`src/rtl/fb_pkg.sv`:
```
// fb_pkg: frame-buffer geometry, pixel type and the writer state enum.
// Build option FB_CLEAR_EN adds the CLEAR state (whole-frame fill).
package fb_pkg;

    localparam int FB_WIDTH  = 160;
    localparam int FB_HEIGHT = 120;
    localparam int FB_PIXELS = FB_WIDTH * FB_HEIGHT;
    localparam int FB_ADDR_W = 17;
    localparam int FB_DATA_W = 12;

    typedef logic [FB_DATA_W-1:0] pixel_t;
    typedef logic [FB_ADDR_W-1:0] fb_addr_t;

    typedef enum logic [1:0] {
        IDLE   = 2'd0,
        STREAM = 2'd1
`ifdef FB_CLEAR_EN
        , CLEAR = 2'd2
`endif
    } state_t;

    // Highest linear address of a frame holding 'pixels' pixels.
    function automatic fb_addr_t fb_last_addr(input int pixels);
        return fb_addr_t'(pixels - 1);
    endfunction

endpackage

```
`src/rtl/fb_addr_counter.sv`:
```
// fb_addr_counter: running raster address shared by the stream and clear paths.
// o_addr is the address used by this cycle's write (zero when restarting),
// o_last flags the final pixel of the frame.
module fb_addr_counter
    import fb_pkg::*;
#(
    parameter int PIXELS = FB_PIXELS
) (
    input  logic                 clk,
    input  logic                 rst,
    input  logic                 i_load_zero,
    input  logic                 i_inc,
    output logic [FB_ADDR_W-1:0] o_addr,
    output logic                 o_last
);

    localparam fb_addr_t LAST_ADDR = fb_last_addr(PIXELS);

    logic [FB_ADDR_W-1:0] r_cnt;

    assign o_addr = i_load_zero ? '0 : r_cnt;
    assign o_last = (o_addr == LAST_ADDR);

    // Restart at zero and/or step past the address just written
    always_ff @(posedge clk or posedge rst) begin
        if (rst) begin
            r_cnt <= '0;
        end else if (i_load_zero || i_inc) begin
            r_cnt <= o_addr + FB_ADDR_W'(i_inc);
        end
    end

endmodule

```
`src/rtl/fb_pixel_writer.sv`:
```
// fb_pixel_writer: turns a raster pixel stream into frame-buffer writes.
// Frames start only on s_sof; a mid-frame s_sof restarts at address 0 and
// raises the sticky resync flag. Define FB_CLEAR_EN to add the clear engine
// that fills the frame with clear_color.
module fb_pixel_writer
    import fb_pkg::*;
#(
    parameter int WIDTH  = FB_WIDTH,
    parameter int HEIGHT = FB_HEIGHT,
    parameter int DATA_W = FB_DATA_W
) (
    input  logic                 clk,
    input  logic                 rst,
    input  logic                 s_valid,
    output logic                 s_ready,
    input  logic [DATA_W-1:0]    s_data,
    input  logic                 s_sof,
    input  logic                 clear_req,
    input  logic [DATA_W-1:0]    clear_color,
    output logic                 we,
    output logic [FB_ADDR_W-1:0] waddr,
    output logic [DATA_W-1:0]    wdata,
    output logic                 frame_done,
    output logic                 clear_done,
    output logic                 resync
);

    localparam int PIXELS = WIDTH * HEIGHT;

    state_t               r_state;
    state_t               w_state_next;
    logic                 w_ready;
    logic                 w_load_zero;
    logic                 w_inc;
    logic                 w_wr;
    logic [DATA_W-1:0]    w_wr_data;
    logic                 w_frame_last;
    logic                 w_set_resync;
    logic [FB_ADDR_W-1:0] w_addr;
    logic                 w_last;

    logic                 r_we;
    logic [FB_ADDR_W-1:0] r_waddr;
    logic [DATA_W-1:0]    r_wdata;
    logic                 r_frame_last;
    logic                 r_frame_done;
    logic                 r_resync;

`ifdef FB_CLEAR_EN
    logic                 w_clear_go;
    logic                 w_clear_start;
    logic                 w_clear_last;
    logic                 r_clear_pend;
    logic [DATA_W-1:0]    r_clear_color;
    logic                 r_clear_last;
    logic                 r_clear_done;

    assign w_clear_go = clear_req | r_clear_pend;
`endif

    fb_addr_counter #(
        .PIXELS      (PIXELS)
    ) u_addr (
        .clk         (clk),
        .rst         (rst),
        .i_load_zero (w_load_zero),
        .i_inc       (w_inc),
        .o_addr      (w_addr),
        .o_last      (w_last)
    );

    // Next state, handshake and write request for this cycle
    always_comb begin
        w_state_next = r_state;
        w_ready      = 1'b0;
        w_load_zero  = 1'b0;
        w_inc        = 1'b0;
        w_wr         = 1'b0;
        w_wr_data    = s_data;
        w_frame_last = 1'b0;
        w_set_resync = 1'b0;
`ifdef FB_CLEAR_EN
        w_clear_start = 1'b0;
        w_clear_last  = 1'b0;
`endif
        case (r_state)
            IDLE: begin
`ifdef FB_CLEAR_EN
                if (w_clear_go) begin
                    w_clear_start = 1'b1;
                    w_load_zero   = 1'b1;
                    w_state_next  = CLEAR;
                end else
`endif
                begin
                    w_ready = 1'b1;
                    if (s_valid && s_sof) begin
                        w_load_zero  = 1'b1;
                        w_inc        = 1'b1;
                        w_wr         = 1'b1;
                        w_state_next = STREAM;
                    end
                end
            end
            STREAM: begin
                w_ready = 1'b1;
                if (s_valid) begin
                    w_load_zero  = s_sof;
                    w_inc        = 1'b1;
                    w_wr         = 1'b1;
                    w_set_resync = s_sof;
                    if (!s_sof && w_last) begin
                        w_frame_last = 1'b1;
                        w_state_next = IDLE;
                    end
                end
            end
`ifdef FB_CLEAR_EN
            CLEAR: begin
                w_inc     = 1'b1;
                w_wr      = 1'b1;
                w_wr_data = r_clear_color;
                if (w_last) begin
                    w_clear_last = 1'b1;
                    w_state_next = IDLE;
                end
            end
`endif
            default: w_state_next = IDLE;
        endcase
    end

    // State register
    always_ff @(posedge clk or posedge rst) begin
        if (rst) r_state <= IDLE;
        else     r_state <= w_state_next;
    end

    // Registered write port, frame completion pulse and sticky resync
    always_ff @(posedge clk or posedge rst) begin
        if (rst) begin
            r_we         <= 1'b0;
            r_waddr      <= '0;
            r_wdata      <= '0;
            r_frame_last <= 1'b0;
            r_frame_done <= 1'b0;
            r_resync     <= 1'b0;
        end else begin
            r_we         <= w_wr;
            if (w_wr) begin
                r_waddr <= w_addr;
                r_wdata <= w_wr_data;
            end
            r_frame_last <= w_frame_last;
            r_frame_done <= r_frame_last;
            if (w_set_resync) r_resync <= 1'b1;
        end
    end

`ifdef FB_CLEAR_EN
    // Clear bookkeeping: queue requests seen mid-frame, latch fill colour, done pulse
    always_ff @(posedge clk or posedge rst) begin
        if (rst) begin
            r_clear_pend  <= 1'b0;
            r_clear_color <= '0;
            r_clear_last  <= 1'b0;
            r_clear_done  <= 1'b0;
        end else begin
            if (w_clear_start) begin
                r_clear_pend  <= 1'b0;
                r_clear_color <= clear_color;
            end else if (r_state == STREAM && clear_req) begin
                r_clear_pend <= 1'b1;
            end
            r_clear_last <= w_clear_last;
            r_clear_done <= r_clear_last;
        end
    end

    assign clear_done = r_clear_done;
`else
    logic w_unused_clear;
    assign w_unused_clear = ^{clear_req, clear_color};
    assign clear_done     = 1'b0;
`endif

    assign s_ready    = w_ready & ~rst;
    assign we         = r_we;
    assign waddr      = r_waddr;
    assign wdata      = r_wdata;
    assign frame_done = r_frame_done;
    assign resync     = r_resync;

endmodule
```
`config.mk`:
```
export PLATFORM = ihp-sg13g2
export DESIGN_NAME = fb_pixel_writer
export DESIGN_NICKNAME = d
export VERILOG_FILES = /design/src/rtl/fb_pkg.sv /design/src/rtl/fb_addr_counter.sv /design/src/rtl/fb_pixel_writer.sv
export SDC_FILE = /design/constraint.sdc
export NUM_CORES = 1
export LEC_CHECK = 0
export CAP_MARGIN = 20
export CORE_MARGIN = 24
export CORE_UTILIZATION = 61
export DETAILED_ROUTE_END_ITERATION = 10
export DONT_BUFFER_PORTS = 1
export PLACE_DENSITY = 0.81
export SYNTH_ARGS = -nofsm -noshare
export SYNTH_HDL_FRONTEND = slang
export SYNTH_SLANG_ARGS = --single-unit
```
`constraint.sdc`:
```
create_clock -name clk -period 1.83 [get_ports clk]
set_input_delay 0.366 -clock clk [delete_from_list [all_inputs] [get_ports clk]]
set_output_delay 0.366 -clock clk [all_outputs]
set_load 0.05 [all_outputs]
```
# Word level (Yosys, flattened, before mapping)
# Index checks and enable logic that the tools add are counted.
# word_totals
reg_bits	52
input_bits	29
out_inout_bits	34
# op_classes
addsub	1
n_eq_ne	5
n_mux	15
n_bitwise	2
n_reduce_logical	7
# op_table
cell	count
$add A17 B1 Y17	1
$eq A17 B15 Y1 const B	1
$mux W17	1
$mux W1	8
$mux W2	3
$ne A2 B2 Y1 const B	3
$pmux W1 S2	2
$pmux W2 S2	1
$reduce_and A3 Y1	1
$eq A2 B1 Y1 const B	1
$logic_and A1 B1 Y1	2
$logic_not A2 Y1	1
$reduce_or A2 Y1	1
$and A1 B1 Y1	1
$logic_not A1 Y1	1
$logic_or A1 B1 Y1	1
$not A1 Y1	1

# Logic depth before layout (Yosys ltp)
# Gate-level depths: netlist of the first run.
# logic_depth
depth_word	9
depth_mapped	6
mapped_depth_nobuf	4

# Modules after synthesis
# From an unflattened synthesis of the first run, not the netlist that was laid out.
# unflattened
hier_cells	175
hier_area_um2	4046.1
# modules_own_cells
mod	instances	cells_per_inst	area_per_inst_um2
fb_pixel_writer	1	77	2353.3
fb_addr_counter	1	98	1692.8

# Worst setup path before layout of the first run
# Ideal clock, no wire load.
# synth_path
path_type	in2out
from	input rst
to	output s_ready
t_arrival_ps	1232
path_slack_ps	232
path_stages	1
path_cell_list	inv_1
# synth_between
elab_chain_cells	2
# synth_rtl
element	line_no	source
start, declared	fb_pixel_writer.sv:13	input logic rst,
$not A1 Y1	fb_pixel_writer.sv:187	assign s_ready = w_ready & ~rst;
$and A1 B1 Y1	fb_pixel_writer.sv:187	
end, declared	fb_pixel_writer.sv:15	output logic s_ready,
# No other way between the ends.

# Worst setup path after layout of the first run
# layout_path
from	register u_addr.r_cnt[2]
to	register u_addr.r_cnt[12]
# layout_between
elab_chain_cells	2
# layout_rtl
element	line_no	source
start, declared	fb_addr_counter.sv:19	logic [FB_ADDR_W-1:0] r_cnt;
start signal, assigned	fb_addr_counter.sv:29	r_cnt <= o_addr + FB_ADDR_W'(i_inc);
$mux W17	fb_addr_counter.sv:21	assign o_addr = i_load_zero ? '0 : r_cnt;
$add A17 B1 Y17	fb_addr_counter.sv:29	
# No other way between the ends.
# A chain may end at the register's enable or synchronous reset.

==> impl_metrics.toml, run 1 <==
[layout]
n_antenna_cell = 0
nNetsFinal = 268
drive_above_1_share = 0.07438
syn2layout_area_growth_pct = 5.522

[critical_path]
cp_num_buf_inv = 0
worst_path_dominant_cell_family = "simple AND/OR/NAND/NOR gates"
crit_slowest_cell = "nor4_1"
end_kind = "flip-flop"
worst-path-stages = 4
crit-reg2reg-launch = "u_addr.r_cnt[2]"
worst_r2r_endpoint = "u_addr.r_cnt[12]"
worstSetupPathType = "reg -> reg"
crit_end = "u_addr.r_cnt[12]"
critical_path.startpoint = "u_addr.r_cnt[2]"
r2r_setup_slack_ns = 0.49
arrival_ns = 1.46
cp_data_required_time_ns = 1.94
crit_chain = "nand3b_1, nor4_1, a21o_1, o21ai_1"
critPathMaxStageDelay_ns = 0.42
start_kind = "flip-flop"
r2r_cells = 4
cp_max_fo = 7

[synthesis]
ys_seq_area_frac = 0.6034
synth_area_leaders = "dfrbpq_1, nand2_1, mux2_1, a21oi_1, nor2_1"
synth_common_cells = "dfrbpq_1, nand2_1, a21oi_1, mux2_1, nor2_1"
synth_area_leader_cell = "dfrbpq_1"
synthFlopType = "dfrbpq_1"
netlist_area_um2 = 4140
netlist_instances = 218
synth_cell_types = 29
ys_ff_latch = 51
syn-num-nets = 247
syn_avg_cell_area_um2 = 18.99
yosysWarnings = 1
synth_top_area_frac = 0.6034
yosysMostFrequentCell = "dfrbpq_1"

[drt]
routedWlPerCell_um = 29.44
dr.pass1.iters = 4
final_antenna_net_count = 0
wl_metal3_um = 2865
drt-total-wl_um = 7124
num_vias = 1632
via_per_inst = 6.744
metal4_length_um = 234
metal2Wirelength_um = 4024
routed.top_layer = "Metal4"
drt_iter0_markers = 151
drc = 0

[placed_design]
hpwlAfterDp_um = 5656
io_buffers = 0
pre_cts_ws_ns = 0.4521
gp_routability_congestion = 0.4918

[sta]
slew_viol_final = 0
post-route-period-util = 0.7335
drv_fanout = 0
rsz0062_at_grt = "no"
fmax_mhz = 745.0
finalCriticalPeriod_ns = 1.342
whs_ns = 0.1986
worst_pin_slew_ns = 0.3982
relSlewSlack = 0.8412
fin_ws_ns = 0.4877
setup_viol = 0
finalClockSkew_ns = 0.006441
hold_viol_final = 0
finalSetupTns_ns = 0

[run]
maxCapViolations = 0

[cts]
cts_buffer_depth = 2
clk_latency_ns = 0.23
postCtsSetupBuffers = 0
clkTransAtPathRegs_ns = 0.05
cts_tree = "done"
htreeDepth = 3
clock_sinks = 51
cts-buffers-inserted = 9
ctsResizeCount = 0
cts_root_buf = "buf_4"
cts_hold_buf = 0

[global_route]
grt_pass1_vias = 1616
grt_remaining_overflow = 0
grt_pass1_wl_um = 11330
grtUsageTotal = 0.05961
antenna_found_initial = 0
grt_max_degree = 9

[worst_hold_path]
hp-class = "reg -> reg"

[die]
io_pins = 63
fp.dieW_um = 130.4
initial_utilization = 0.6355
rows = 21
die-area_um2 = 17000
dieHeight_um = 130.4
core_um2 = 6516
nWellTaps = 0

[pwr]
p_leak_uw = 0.1585
power_frac_clock = 0.187
pwr-share-comb = 0.062
p_total_uw = 2263
p_switching_uw = 434.5
switching_share = 0.1920
seqPwrFrac = 0.751
vdd_ir_drop_max_mv = 2.713
p_per_area_nw_per_um2 = 518.0
power.internal_uw = 1828

[run_status]
outcome = "finished clean"
cells by family after synthesis:
kind of cell,synth area share
other cells,0.001753
buf+inv,0.03374
compound gates,0.07011
mux,0.06573
xor+xnor,0.02454
flops,0.6034
simple gates,0.2007
how the worst min path moves through the flow:
stage	cells past startpoint	to	startpoint
finish	0	frame_done	r_frame_last
global route	1	u_addr.r_cnt[2]	s_sof
CTS	0	frame_done	r_frame_last
detailed placement	0	frame_done	r_frame_last
global placement	0	frame_done	r_frame_last
floorplan	0	frame_done	r_frame_last
metal layers:
metal   track usage  up-vias
Metal5            0        -
Metal4            0        0
Metal3      0.08187       37
Metal2       0.1669      765
Metal1            -      830
cells in the final DEF, fill, tap and decap left out, types with 2 or more instances in the layout:
master and instances:
nand2_2 2, nor2_1 12, nand3_1 8, mux2_1 15, a21oi_1 21, nand4_1 5, nor4_1 4, xnor2_1 5
a21o_1 2, or4_1 3, buf_2 5, xor2_1 2, dfrbpq_1 51, nand2b_1 2, buf_4 9, nor3_1 3
and2_1 5, buf_1 15, nand2_1 45, o21ai_1 7, or3_1 2, nand3b_1 2, inv_1 11
worst register-to-register path: stages, from the launching register on:
cell and delay (ns):
dfrbpq_1 0.26, nand3b_1 0.30, nor4_1 0.42, a21o_1 0.20, o21ai_1 0.04
flip-flops by register name, indices dropped and copies added, names as in the netlist:
name,count
frame_done,1
r_frame_last,1
u_addr.r_cnt,17
r_state,1
resync,1
wdata,12
we,1
waddr,17
power groups by stage:
stage                     clock [µW]  sequential, µW  combinational, µW
after floorplan                    0            1700                114
after global placement             0            1720                130
after detailed placement           0            1720                138
after CTS                        435            1700                139
after global routing             474            1710                157
final                            424            1700                140
metrics by stage:
stage / area [µm²] / util / instances
after CTS: 4369 / 0.6706 / 242
after floorplan: 4140 / - / 218
after detailed placement: 4211 / 0.6463 / 228
after global routing: 4369 / 0.6706 / 242
final: 4369 / 0.6706 / 242
after global placement: 4211 / 0.6463 / 228
final cells by class:
| type | instances | area (µm²) |
|---|---|---|
| Sequential cell | 51 | 2498 |
| Tie cell | 1 | 7.258 |
| Fill cell | 298 | 2146 |
| Multi-Input combinational cell | 149 | 1495 |
| Inverter | 6 | 32.66 |
| Clock inverter | 5 | 27.22 |
| Clock buffer | 9 | 130.6 |
| Timing Repair Buffer | 21 | 177.8 |
(Power assumes the default switching activity.)
==> run 2, diff against run 1 <==
--- a/config.mk
+++ b/config.mk
@@ -7,10 +7,10 @@
 export LEC_CHECK = 0
 export CAP_MARGIN = 20
 export CORE_MARGIN = 24
-export CORE_UTILIZATION = 61
+export CORE_UTILIZATION = 55
 export DETAILED_ROUTE_END_ITERATION = 10
 export DONT_BUFFER_PORTS = 1
-export PLACE_DENSITY = 0.81
+export PLACE_DENSITY = 0.77
 export SYNTH_ARGS = -nofsm -noshare
 export SYNTH_HDL_FRONTEND = slang
 export SYNTH_SLANG_ARGS = --single-unit
==> constraint.sdc (replaced) <==
create_clock -name clk -period 1.1 [get_ports clk]
set_input_delay 0.22 -clock clk [delete_from_list [all_inputs] [get_ports clk]]
set_output_delay 0.22 -clock clk [all_outputs]
set_load 0.05 [all_outputs]
==> run 2 against run 1 <==
Net effect:
- cell area grew 6.6%
- routed wire length rose by 4.5%
- via count grew 1.2%
- clock-buffer cell count unchanged
- global-route usage fell by 0.23 points
- power is 69% higher
- first-iteration DRC count is 0.66% higher
- final cell count rose by 13%
- critical path type unchanged
- critical endpoint is now u_addr.r_cnt[10]
- highest routed layer is now Metal5
==> impl_metrics.toml, run 2 (same netlist as run 1, synthesis figures left out) <==
[run_status]
outcome = "finished clean"

[sta]
rsz0062_at_grt = "yes"
finalClockSkew_ns = 0.004500
drv_fanout = 0
finalCriticalPeriod_ns = 1.080
post-route-period-util = 0.9814
relSlewSlack = 0.8969
fmax_mhz = 926.3
setup_viol = 0
finalSetupTns_ns = 0
fin_ws_ns = 0.02044
hold_viol_final = 0
worst_pin_slew_ns = 0.2584
whs_ns = 0.06871
slew_viol_final = 0

[drt]
metal2Wirelength_um = 3683
via_per_inst = 6.051
routedWlPerCell_um = 27.27
drt-total-wl_um = 7445
wl_metal3_um = 3570
num_vias = 1652
metal4_length_um = 169
drc = 0
final_antenna_net_count = 0
drt_iter0_markers = 152
dr.pass1.iters = 4

[placed_design]
hpwlAfterDp_um = 5773
io_buffers = 0
placedInstanceArea_um2 = 4436
gp_routability_congestion = 0.5584
pre_cts_ws_ns = -0.03485

[global_route]
grtUsageTotal = 0.05734
grt_max_degree = 9
grt_pass1_wl_um = 11330
grt_pass1_vias = 1652
antenna_found_initial = 0
grt_remaining_overflow = 0

[die]
core_um2 = 7185
nWellTaps = 0
die-area_um2 = 18160
dieHeight_um = 134.8
io_pins = 63
rows = 22
fp.dieW_um = 134.8
initial_utilization = 0.5763

[pwr]
vdd_ir_drop_max_mv = 4.258
p_switching_uw = 744.6
seqPwrFrac = 0.733
power_frac_clock = 0.184
p_leak_uw = 0.1773
p_per_area_nw_per_um2 = 822.8
power.internal_uw = 3088
switching_share = 0.1943
pwr-share-comb = 0.083

[critical_path]
worstSetupPathType = "reg -> reg"
cp_data_required_time_ns = 1.20
end_kind = "flip-flop"
start_kind = "flip-flop"
cp_max_fo = 3
arrival_ns = 1.18
r2r_setup_slack_ns = 0.02

[layout]
layout_common_cells = "dfrbpq_1, nand2_1, buf_1"
post-route-util = 0.6482
fillers = 364
syn2layout_area_growth_pct = 12.49
mostFrequentLayoutCell = "dfrbpq_1"
multi_input_area_um2 = 1524
drive_above_1_share = 0.1062
final_cell_area_um2 = 4658
nNetsFinal = 299
seqCellArea_um2 = 2502
n_antenna_cell = 0

[cts]
htreeDepth = 3
cts_tree = "done"
cts-buffers-inserted = 9
clkTransAtPathRegs_ns = 0.05
cts_buffer_depth = 2
clock_sinks = 51
cts_root_buf = "buf_4"
clk_latency_ns = 0.23

[run]
maxCapViolations = 0

[worst_hold_path]
hp-class = "in -> reg"
[run 2: power groups by stage]
stage	combinational [µW]	clock [µW]	sequential [µW]
finish	319	704	2810
global route	349	798	2820
CTS	313	733	2810
detailed placement	290	0	2840
global placement	279	0	2840
floorplan	190	0	2830
[run 2: cell type report]
type / count / area share
inverter: 6 / 0.007402
timing repair buffer: 52 / 0.09272
tie: 1 / 0.001558
clock inverter: 5 / 0.005843
clock buffer: 9 / 0.02805
multi-input combinational: 149 / 0.3272
sequential: 51 / 0.5372
[run 2: final timing paths]
| path | from | endpoint | depth (start not counted) |
|---|---|---|---|
| min in group asynchronous | rst | u_addr.r_cnt[13] | 1 |
| worst max register to register | u_addr.r_cnt[4] | u_addr.r_cnt[10] | 5 |
| worst max-delay path | u_addr.r_cnt[4] | u_addr.r_cnt[10] | 5 |
| worst min register to register | r_frame_last | frame_done | 0 |
| worst min-delay path | s_sof | u_addr.r_cnt[2] | 1 |
| max in group asynchronous | rst | wdata[8] | 4 |
[run 2: critical path, cell delays in order, from the launching register on]
cell,delay [ns]
dfrbpq_1,0.19
nand3_1,0.15
buf_1,0.12
or4_1,0.23
or3_1,0.17
a21oi_1,0.09
[run 2: timing repair]
action / in CTS / in global routing
gates resized for setup: 0 / 6
pin swaps: 1 / 5
setup buffers: 2 / 1
cloned: 0 / 0
hold buffers: 0 / 0
hold endpoints to repair: 0 / 0
setup endpoints to repair: 4 / 14
[run 2: per-layer routing]
metal / share of wire / GRT usage
Metal5: 0.0030 / 0
Metal4: 0.023 / 0
Metal2: 0.49 / 0.1405
Metal3: 0.48 / 0.09390
[run 2: through the flow]
| stage | total power (µW) | cells |
|---|---|---|
| final | 3832 | 273 |
| after global routing | 3965 | 273 |
| after CTS | 3851 | 272 |
| after detailed placement | 3130 | 256 |
| after global placement | 3117 | 255 |
| after floorplan | 3019 | 218 |
==> run 3, diff against run 2 <==
--- a/config.mk
+++ b/config.mk
@@ -11,6 +11,8 @@
 export DETAILED_ROUTE_END_ITERATION = 10
 export DONT_BUFFER_PORTS = 1
 export PLACE_DENSITY = 0.77
+export SETUP_SLACK_MARGIN = 0.3
 export SYNTH_ARGS = -nofsm -noshare
 export SYNTH_HDL_FRONTEND = slang
+export SYNTH_HIERARCHICAL = 1
 export SYNTH_SLANG_ARGS = --single-unit
==> run 3 against run 2 <==
Net effect:
- the run now ends with negative setup slack unresolved
- sequential share of layout area shrank 3.0 points
- sequential power grew 4%
- largest cell class unchanged
- final cell count shrank 12%
- cell area grew 8.3%
- critical path type unchanged
- worst hold slack lost 0.022 ns
- highest routed layer unchanged
==> impl_metrics.toml, run 3 <==
[synthesis]
synth_common_cells = "dfrbpq_1, mux2_1, inv_1, nor2b_1, nor2_1"
synth_top_area_frac = 0.6175
yosysWarnings = 4
synth_comb_area_leader = "multiplexers"
ys_seq_area_frac = 0.6175
synthFlopType = "dfrbpq_1"
synth_area_leaders = "dfrbpq_1, mux2_1, xnor2_1, buf_8, nor2b_1"
synth_area_leader_cell = "dfrbpq_1"
ys_ff_latch = 51
netlist_instances = 175
synth_xor_xnor_area_share = 0.03946
synth_mux_area_frac = 0.1480
syn-num-nets = 204
synth_simple_gate_area_frac = 0.1305
synth_compound_area_frac = 0.01928
syn_avg_cell_area_um2 = 23.12
yosysMostFrequentCell = "dfrbpq_1"
synth_cell_types = 23
netlist_area_um2 = 4046

[sta]
relSlewSlack = 0.8968
post-route-period-util = 1.109
finalClockSkew_ns = 0.004831
whs_ns = 0.04621
finalCriticalPeriod_ns = 1.220
fin_ws_ns = -0.1197
drv_fanout = 0
fmax_mhz = 819.9
setup_viol = 14
rsz0062_at_grt = "yes"
hold_viol_final = 0
worst_pin_slew_ns = 0.2588
slew_viol_final = 0

[cts]
cts-buffers-inserted = 9
htreeDepth = 3
cts_hold_buf = 0
cts_root_buf = "buf_4"
clock_sinks = 51
clk_latency_ns = 0.23
cts_buffer_depth = 2
cts_tree = "done"
clkTransAtPathRegs_ns = 0.05

[critical_path]
crit_chain = "o21ai_1, inv_4, nand4_1, buf_4, nor4_2, buf_2, nand3_1, mux2_1"
r2r_cells = 8
worstSetupPathType = "reg -> reg"
start_kind = "flip-flop"
cp_data_required_time_ns = 1.22
critPathMaxStageDelay_ns = 0.19
crit_slowest_cell = "dfrbpq_1"
end_kind = "flip-flop"
cp_max_fo = 5
arrival_ns = 1.34

[run_status]
outcome = "complete, but fails checks"
violations = "negative setup slack"

[pwr]
p_total_uw = 4025
p_per_area_nw_per_um2 = 797.8
p_leak_uw = 0.1726
vdd_ir_drop_max_mv = 3.805

[layout]
n_antenna_cell = 0
layout.cells.non_filler = 240
layout_common_cells = "mux2_1, dfrbpq_2, buf_1"
nNetsFinal = 266
fillers = 285
drive_above_1_share = 0.3667
syn2layout_area_growth_pct = 24.71

[die]
rows = 22
nWellTaps = 0
core_um2 = 7105
fp.dieW_um = 133.8
initial_utilization = 0.5695
die-area_um2 = 17890
io_pins = 63
dieHeight_um = 133.8

[global_route]
antenna_found_initial = 0
grt_pass1_wl_um = 11160
grtUsageTotal = 0.05801
grt_max_degree = 9
grt_pass1_vias = 1590
grt_remaining_overflow = 0

[worst_hold_path]
min_path_cells = 1
hp-class = "in -> reg"

[drt]
num_vias = 1531
drt-total-wl_um = 7761
via_per_inst = 6.379
metal2Wirelength_um = 4083
metal4_length_um = 259
dr.pass1.iters = 4
drc = 0
routedWlPerCell_um = 32.34
wl_metal3_um = 3393
drt_iter0_markers = 78
final_antenna_net_count = 0

[placed_design]
dpl.cell_count = 207
gp_routability_congestion = 0.5488
io_buffers = 0
hpwlAfterDp_um = 5402

[run]
maxCapViolations = 0
==> run 3: cell types whose count changed after synthesis, sizes merged, moves of 3 or more <==
cell	before	now
nor2	12	9
and4	0	4
inv	6	11
nor2b	1	10
xnor2	5	8
and2	5	1
a21oi	21	2
or4	3	0
mux2	15	33
o21ai	7	1
buf	11	7
nand2	47	6
==> run 3: cell families after synthesis <==
kind of cell | after synthesis
multiplexers | 33
other | 1
buffers and inverters | 18
XOR/XNOR | 11
AND/OR/NAND/NOR | 54
AO/OA/AOI/OAI | 7
flip-flops | 51
==> run 3: report_power, final <==
part	switching, µW	internal, µW	total, µW
registers	227	2690	2920
logic	153	248	401
clock network	388	315	703
==> run 3: timing repair <==
action / 4_1_cts / 5_1_grt
setup buffers: 14 / 5
endpoints found under the setup margin: 70 / 60
resized for setup: 54 / 30
pin swaps: 18 / 8
==> run 3: per-layer routing <==
layer   part of all wire  vias up  GRT usage
Metal2              0.53      709     0.1388
Metal1                 -      771          -
Metal5            0.0031        -          0
Metal3              0.44       48    0.09434
Metal4             0.033        3   0.004428
==> run 3: cell type report <==
| cell class | instances | area, µm² | share of cell area |
|---|---|---|---|
| Clock buffer | 9 | 130.6 | 0.02589 |
| Inverter | 11 | 67.13 | 0.01330 |
| Sequential cell | 51 | 2558 | 0.5070 |
| Tie cell | 1 | 7.258 | 0.001438 |
| Timing Repair Buffer | 58 | 825.6 | 0.1636 |
| Multi-Input combinational cell | 105 | 1430 | 0.2834 |
| Clock inverter | 5 | 27.22 | 0.005394 |
==> run 3: stage by stage <==
step                      setup WS, ns  TNS [ns]  utilization  cell area, µm²
after floorplan                -0.3520    -3.502            -            4091
after global placement         -0.1681    -3.450       0.6024            4280
after detailed placement       -0.2207    -4.649       0.6024            4280
after CTS                     -0.07136   -0.3373       0.6793            4826
after global routing           -0.1750    -1.924       0.7102            5046
final                          -0.1197   -0.8356       0.7102            5046
==> run 3: path summary, 6_finish.rpt <==
kind | startpoint | to | slack, ns
min | s_sof | r_frame_last | 0.05
min reg2reg | r_frame_last | frame_done | 0.20
max | r_state[0] | u_addr/r_cnt[15] | -0.12
min in group asynchronous | rst | u_addr/r_cnt[9] | 0.19
max in group asynchronous | rst | waddr[2] | 0.56
max reg2reg | r_state[0] | u_addr/r_cnt[15] | -0.12
==> run 3: worst max-delay path, delay by kind of cell, from the launching register on <==
kind / cells / cell delay, ns
and+or+nand+nor: 3 / 0.35
DFF: 1 / 0.19
AOI/OAI and AO/OA: 1 / 0.12
muxes: 1 / 0.16
buffers and inverters: 3 / 0.30
